$ cat config.mk
export PLATFORM = ihp-sg13g2
export DESIGN_NAME = uart_tx_engine
export DESIGN_NICKNAME = d
export VERILOG_FILES = /design/src/rtl/uart_tx_engine.sv
export SDC_FILE = /design/constraint.sdc
export NUM_CORES = 1
export LEC_CHECK = 0
export ABC_AREA = 1
export BUFFER_PORTS_ARGS = -buffer_cell sg13g2_buf_2
export CAP_MARGIN = 20
export CELL_PAD_IN_SITES_DETAIL_PLACEMENT = 0
export CELL_PAD_IN_SITES_GLOBAL_PLACEMENT = 1
export CORE_MARGIN = 18
export CORE_UTILIZATION = 26
export CTS_BUF_LIST = sg13g2_buf_8 sg13g2_buf_16
export DETAILED_ROUTE_END_ITERATION = 16
export PLACE_DENSITY_LB_ADDON = 0.1
export SLEW_MARGIN = 20
export SYNTH_ARGS = -nofsm -noshare
export SYNTH_HDL_FRONTEND = slang
export SYNTH_SLANG_ARGS = --single-unit
$ cat constraint.sdc
create_clock -name clk -period 3.9 [get_ports clk]
set_input_delay 0.195 -clock clk [delete_from_list [all_inputs] [get_ports clk]]
set_output_delay 0.195 -clock clk [all_outputs]
set_load 0.005 [all_outputs]
$ cat src/rtl/uart_tx_engine.sv
// uart_tx_engine: UART transmit serializer fed by a registered-read sync FIFO.
// Frame: start bit, DATA_BITS data bits LSB first, optional parity bit,
// then STOP_BITS stop bits. Each bit lasts baud_div+1 clocks.
// Optional feature macro: UART_TX_PARITY_EN (adds the PARITY state).
module uart_tx_engine #(
   parameter int DATA_BITS = 8,
   parameter int STOP_BITS = 1
) (
   input  logic                 clk,
   input  logic                 reset,
   input  logic                 tx_enable,
   input  logic [15:0]          baud_div,
   input  logic                 parity_odd,
   input  logic                 fifo_empty,
   output logic                 fifo_rd_en,
   input  logic [DATA_BITS-1:0] fifo_rd_data,
   output logic                 txd,
   output logic                 busy,
   output logic                 frame_done
);

   typedef enum logic [2:0] {
      ST_IDLE   = 3'd0,
      ST_FETCH  = 3'd1,
      ST_LOAD   = 3'd2,
      ST_START  = 3'd3,
      ST_DATA   = 3'd4,
      ST_PARITY = 3'd5,
      ST_STOP   = 3'd6
   } state_t;

   state_t                state_q, state_d;
   logic [DATA_BITS-1:0]  shift_q, shift_d;
   logic [15:0]           baud_q, baud_d;
   logic [15:0]           baud_cnt_q, baud_cnt_d;
   logic [3:0]            bit_cnt_q, bit_cnt_d;
   logic                  par_q, par_d;
   logic                  txd_q, txd_d;
   logic                  rd_en_q, rd_en_d;
   logic                  busy_q, busy_d;
   logic                  done_q, done_d;
   logic                  bit_end_s;
   logic                  in_bit_s;

`ifdef UART_TX_PARITY_EN
   // Parity over the data word, inverted for odd parity.
   function automatic logic calc_parity(input logic [DATA_BITS-1:0] data,
                                        input logic odd);
      return (^data) ^ odd;
   endfunction
`else
   logic unused_parity_s;
   assign unused_parity_s = parity_odd;
`endif

   assign bit_end_s = (baud_cnt_q == baud_q);
   assign in_bit_s  = (state_q == ST_START) || (state_q == ST_DATA) ||
                      (state_q == ST_PARITY) || (state_q == ST_STOP);

   // State register, datapath registers and registered outputs.
   always_ff @(posedge clk) begin
      if (reset) begin
         state_q    <= ST_IDLE;
         shift_q    <= '0;
         baud_q     <= 16'd0;
         baud_cnt_q <= 16'd0;
         bit_cnt_q  <= 4'd0;
         par_q      <= 1'b0;
         txd_q      <= 1'b1;
         rd_en_q    <= 1'b0;
         busy_q     <= 1'b0;
         done_q     <= 1'b0;
      end else begin
         state_q    <= state_d;
         shift_q    <= shift_d;
         baud_q     <= baud_d;
         baud_cnt_q <= baud_cnt_d;
         bit_cnt_q  <= bit_cnt_d;
         par_q      <= par_d;
         txd_q      <= txd_d;
         rd_en_q    <= rd_en_d;
         busy_q     <= busy_d;
         done_q     <= done_d;
      end
   end

   // Bit-period counter: counts 0..baud_q inside bit states, held at 0 elsewhere.
   always_comb begin
      baud_cnt_d = 16'd0;
      if (in_bit_s) begin
         if (bit_end_s) begin
            baud_cnt_d = 16'd0;
         end else begin
            baud_cnt_d = baud_cnt_q + 16'd1;
         end
      end else begin
         baud_cnt_d = 16'd0;
      end
   end

   // Next-state logic, shift register, latched frame settings and bit counter.
   always_comb begin
      state_d   = state_q;
      shift_d   = shift_q;
      baud_d    = baud_q;
      bit_cnt_d = bit_cnt_q;
      par_d     = par_q;
      case (state_q)
         ST_IDLE: begin
            if (tx_enable && !fifo_empty) begin
               state_d = ST_FETCH;
            end else begin
               state_d = ST_IDLE;
            end
         end
         ST_FETCH: begin
            state_d = ST_LOAD;
         end
         ST_LOAD: begin
            shift_d   = fifo_rd_data;
            baud_d    = baud_div;
            bit_cnt_d = 4'd0;
`ifdef UART_TX_PARITY_EN
            par_d     = calc_parity(fifo_rd_data, parity_odd);
`else
            par_d     = 1'b0;
`endif
            state_d   = ST_START;
         end
         ST_START: begin
            if (bit_end_s) begin
               state_d = ST_DATA;
            end else begin
               state_d = ST_START;
            end
         end
         ST_DATA: begin
            if (bit_end_s) begin
               shift_d = {1'b0, shift_q[DATA_BITS-1:1]};
               if (bit_cnt_q == 4'(DATA_BITS - 1)) begin
                  bit_cnt_d = 4'd0;
`ifdef UART_TX_PARITY_EN
                  state_d   = ST_PARITY;
`else
                  state_d   = ST_STOP;
`endif
               end else begin
                  bit_cnt_d = bit_cnt_q + 4'd1;
               end
            end else begin
               state_d = ST_DATA;
            end
         end
`ifdef UART_TX_PARITY_EN
         ST_PARITY: begin
            if (bit_end_s) begin
               state_d = ST_STOP;
            end else begin
               state_d = ST_PARITY;
            end
         end
`endif
         ST_STOP: begin
            if (bit_end_s) begin
               if (bit_cnt_q == 4'(STOP_BITS - 1)) begin
                  bit_cnt_d = 4'd0;
                  state_d   = ST_IDLE;
               end else begin
                  bit_cnt_d = bit_cnt_q + 4'd1;
               end
            end else begin
               state_d = ST_STOP;
            end
         end
         default: begin
            state_d = ST_IDLE;
         end
      endcase
   end

   // Output decode from the next state so every output leaves a flop.
   always_comb begin
      txd_d = 1'b1;
      case (state_d)
         ST_START:  txd_d = 1'b0;
         ST_DATA:   txd_d = shift_d[0];
`ifdef UART_TX_PARITY_EN
         ST_PARITY: txd_d = par_d;
`endif
         default:   txd_d = 1'b1;
      endcase
      rd_en_d = (state_d == ST_FETCH);
      busy_d  = (state_d != ST_IDLE);
      done_d  = (state_q == ST_STOP) && (state_d == ST_IDLE);
   end

   assign txd        = txd_q;
   assign fifo_rd_en = rd_en_q;
   assign busy       = busy_q;
   assign frame_done = done_q;

endmodule

**Word-level counts from Yosys, hierarchy flattened**

Cells that the tools add are included.

- Register bits after elaboration: 51
- Latch bits: 0
- RAM bits: 0
- Bits in read-only memories: 0
- Input port bits: 29
- Output and inout port bits: 4
- Logic and storage cells: 56
- Memories kept: 0

- Add/sub/neg operators: 2
- $mul: 0
- Divide/modulo/power cells: 0
- $lt $le $gt $ge: 0
- Equality and inequality tests: 13
- Shift-type cells: 0
- Mux-type cells: 15
- Bitwise operators: 1
- Reduce and logical (&&, ||, !) cells: 15

Operators by type and width:

| cell | count |
|---|---|
| case mux 3 bit (6 select lines) | 1 |
| adder 16 x 1 -> 16 bit (second input constant) | 1 |
| equality test 16 bit | 1 |
| 2-to-1 mux 4 bit | 4 |
| case mux 8 bit (2 select lines) | 1 |
| 2-to-1 mux 3 bit | 5 |
| equality test 3 bit (second input constant) | 4 |
| case mux 4 bit (3 select lines) | 1 |
| equality test 3 x 2 -> 1 bit (second input constant) | 3 |
| 2-to-1 mux 8 bit | 1 |
| equality test 3 x 1 -> 1 bit (second input constant) | 2 |
| logical NOT 3 bit | 2 |
| nonzero test 3 bit | 2 |
| adder 4 x 1 -> 4 bit (second input constant) | 1 |
| equality test 4 x 3 -> 1 bit (second input constant) | 1 |
| logical NOT 4 bit | 1 |
| inequality test 2 bit (second input constant) | 2 |
| logical OR 1 bit | 3 |
| AND reduction 3 bit | 1 |
| OR reduction 3 bit | 1 |
| logical AND 1 bit | 2 |
| case mux 1 bit (2 select lines) | 1 |
| AND reduction 2 bit | 1 |
| nonzero test 2 bit | 1 |
| 3 further kinds | 3 |

**Depth between registers and ports, before layout**

- Word-level depth: 6
- Gate-level depth with buffers: 15
- Depth with buffers taken out: 15

**Worst setup path after synthesis**

No wires, ideal clock.

- Kind: reg-to-reg
- Start point: register baud_cnt_q[0]
- End point: register baud_cnt_q[15]
- Setup time: 119 ps
- Arrival time: 1,199 ps
- Data required time: 3,781 ps
- Setup slack: 2,582 ps
- Stages on the path, launching flop included: 10
- Path buffers: 0
- Clock period less this slack: 1,318 ps
- Path through: dfrbpq_1 -> nand2_2 -> nor3_2 -> nand4_1 -> nor3_2 -> nand4_1 -> nor3_2 -> nand2_2 -> nand2b_2 -> nor2b_2

- Cells in the longest elaborated chain, start to end: 2
- Elaborated cells between the ends (all ways): 3
- Those cells by class: add/sub (1); eq/ne (1); reduce/logical (1)

RTL lines:

| element | RTL line | text |
|---|---|---|
| from (decl) | 35 | `logic [15:0] baud_cnt_q, baud_cnt_d;` |
| from (signal assigned) | 77 | `baud_cnt_q <= baud_cnt_d;` |
| branches (longest 2 deep; another with adder 16 x 1 -> 16 bit) | -- |  |

Parallel ways; which one is timed is not known.
A chain may end at the register's enable or synchronous reset.

**Worst setup path in the final report**

- Start point: register baud_cnt_q[8]
- End point: register txd_q, in the netlist txd

- Cells in the longest elaborated chain, start to end: 5
- Elaborated cells between the ends (all ways): 10
- Those cells by class: eq/ne (3); mux (7)

RTL lines:

| element | RTL line | text |
|---|---|---|
| equality test 16 bit * | 56 | `assign bit_end_s = (baud_cnt_q == baud_q);` |
| 2-to-1 mux 3 bit, on equally long branches | 164, 131, 138 |  |
| case mux 3 bit (6 select lines) | 108 | `case (state_q)` |
| equality test 3 bit or equality test 3 x 2 -> 1 bit (tied branches) | 184 | `case (state_d)` |
| case mux 1 bit (2 select lines) * | 184 |  |
| to (signal assigned) | 80 | `txd_q <= txd_d;` |
| to (decl) | 38 | `logic txd_q, txd_d;` |

Mark *: on every way between the ends. The rest lies on a longest branch, timed or not. The select of a mux whose other input is x is not followed.

==> out/results.ini <==
[synth]
netlist_instances = 323
synth_seq_cells = 51
netlist_area_sq_um = 4720
post_synth.cell_area_avg_sq_um = 14.6
synth.distinct_cells = 24
yosysSeqAreaShare_pct = 53.0
yosysWarnings = 1

[floorplan]
start_util_pct = 26.5
fp.dieH_microns = 171
rows = 35
die_w_microns = 171
tapCellCount = 0
core_area_sq_um = 17800
dieArea_sq_um = 29100
ios = 33

[worst_setup_path]
r2r_cells = 15
crit_fanout = 4
critical_path_required_ns = 3.96
cp-endpoint = txd
r2r-end = txd
startpoint_type = register
cp.arrival_ns = 1.62
worstReg2RegStart = baud_cnt_q[8]
regToRegSetupSlack_ns = 2.34
setup.worst_path.class = reg -> reg
cp-end-kind = register
worstSetupStartpoint = baud_cnt_q[8]

[cells_and_area]
layout_commonest_cell = inv_1
diodes = 0
area_growth_pct = 19.0
utilization_pct = 31.6
drive_above_1_share_pct = 11.2
mostFrequentLayoutCells = 61 x inv_1, 51 x dfrbpq_1, 51 x tiehi
final_nets = 446

[global_routing]
grt_usage_pct = 4.15
grt_max_degree = 9
grt_pass1_vias = 2217
grt_pass1_wl_microns = 13300
grt-ovfl-total = 0
antenna_found_initial = 0

[status]
status = finished clean

[clock_network]
htree_levels = 3
insertion_delay_ns = 0.18
ctsResizeCount = 0
cts_setup_buffers = 0
ctsHoldBuffers = 0
cts.clk_slew.worst_paths_ns = 0.03
tritoncts = built
cts_buffers = 9
clock_path_buffers = 2
clock-sinks = 51
clockRootBuffer = buf_8

[sta]
min_period_ns = 1.56
hold_viol = 0
min_period_over_period_pct = 40.1
worst_slew_pin_slew_ns = 0.237
slew_headroom_pct = 90.6
setup_viol = 0
fin_setup_tns_ns = 0
rsz0062_at_grt = no
drv_fanout = 0
fin_skew_ns = 0.00288
timing.fmax_ghz = 0.640
drv_slew = 0

[power_and_ir_drop]
power_frac_clock_pct = 25.6
p_comb_share_pct = 11.1
vdd_drop_max_v = 0.00157
leakagePower_nw = 767
p_total_mw = 1.22
p_sw_share_pct = 19.3
power.switching_mw = 0.235
powerDensity_nw_per_um2 = 217
seqPwrFrac_pct = 63.3
internal-power_mw = 0.982

[place]
routabilityCongestion = 0.480
place_hpwl_microns = 6650
portBuffers = 31

[drt]
wl_microns = 8340
via_count = 2091
drc = 0
wire_per_inst_microns = 19.9
ant_nets = 0
drt-pass1-iter-count = 3
via_per_inst = 4.98
drt_iter0_drc = 75

[min_path]
hp-class = in -> reg
min_from = fifo_rd_data[7]

[run]
cap_viol_max_count = 0

## power by group through the flow
stage	logic [mW]	registers [mW]	clock network, mW
floorplan	0.0960	0.774	0
global placement	0.138	0.778	0
detailed placement	0.138	0.778	0
CTS	0.139	0.771	0.327
global route	0.158	0.773	0.347
finish	0.135	0.770	0.312
## metal layers
layer	up-vias	track usage [%]	routed length [microns]
Metal1	1207	-	-
Metal2	873	10.6	4790
Metal3	11	6.49	3510
Metal4	0	0	41
Metal5	-	0	0
## registers in the layout, summed over array words and instances (netlist names)
name        cells
baud_cnt_q     16
baud_q         16
bit_cnt_q       4
busy            1
fifo_rd_en      1
frame_done      1
shift_q         8
state_q         3
txd             1
## critical path, cell delays in order (launching register included)
cell      delay (ns)
dfrbpq_1        0.18
inv_1           0.08
nand2_1         0.05
inv_1           0.03
nor2_1          0.08
inv_1           0.04
nor2_1          0.06
nand2b_1        0.07
nor2_1          0.07
nand2_1         0.13
nand2_1         0.08
nand3_1         0.13
nor3_1          0.23
nand3_1         0.13
nand2_1         0.06
nand2_1         0.04
## area by class of cell
cell class              instances  area, sq um
tie cells                      51          370
repair buffers                 41          354
inverters                      56          305
clock inverters                 5         27.2
flip-flops and latches         51         2500
fillers                      1244        12200
clock buffers                   9          212
multi-input cells             207         1850
## through the flow
stage	hold WS, ns	cell area (sq um)	worst slack, ns	std cells
3_3_place_gp	0.284	5380	2.32	406
4_1_cts	0.199	5620	2.31	420
6_report	0.215	5620	2.34	420
3_5_place_dp	0.294	5380	2.32	406
5_1_grt	0.200	5620	2.11	420
2_1_floorplan	0.275	5080	2.58	373
## kinds of logic after synthesis
| kind of cell | synth area share, % |
|---|---|
| xor+xnor | 3.69 |
| compound gates | 12.7 |
| flops | 53.0 |
| buf+inv | 7.69 |
| other cells | 0.154 |
| simple gates | 22.8 |
## worst min-delay path by stage
stage / endpoint / slack, ns / cells after the start
final: shift_q[7] / 0.21 / 3
after global routing: shift_q[7] / 0.20 / 3
after CTS: shift_q[7] / 0.20 / 3
after detailed placement: baud_q[7] / 0.29 / 2
after global placement: baud_q[7] / 0.28 / 2
after floorplan: baud_q[0] / 0.28 / 2
## synthesized netlist by cell type (all sizes together)
cell type	number	area share, %
a21o	1	0.27
and3	1	0.27
nor2	48	7.4
dfrbpq	51	53
nor4	1	0.23
nor3	19	4.1
tiehi	1	0.15
buf	8	1.2
xnor2	11	3.4
nand3b	1	0.27
nand2	42	6.6
inv	56	6.5
nand4	2	0.46
a21oi	27	5.2
nand2b	5	1.1
nor2b	6	1.2
o21ai	28	5.4
nand3	6	1.2
xor2	1	0.31
a22oi	8	1.8
(Power assumes the default switching activity.)
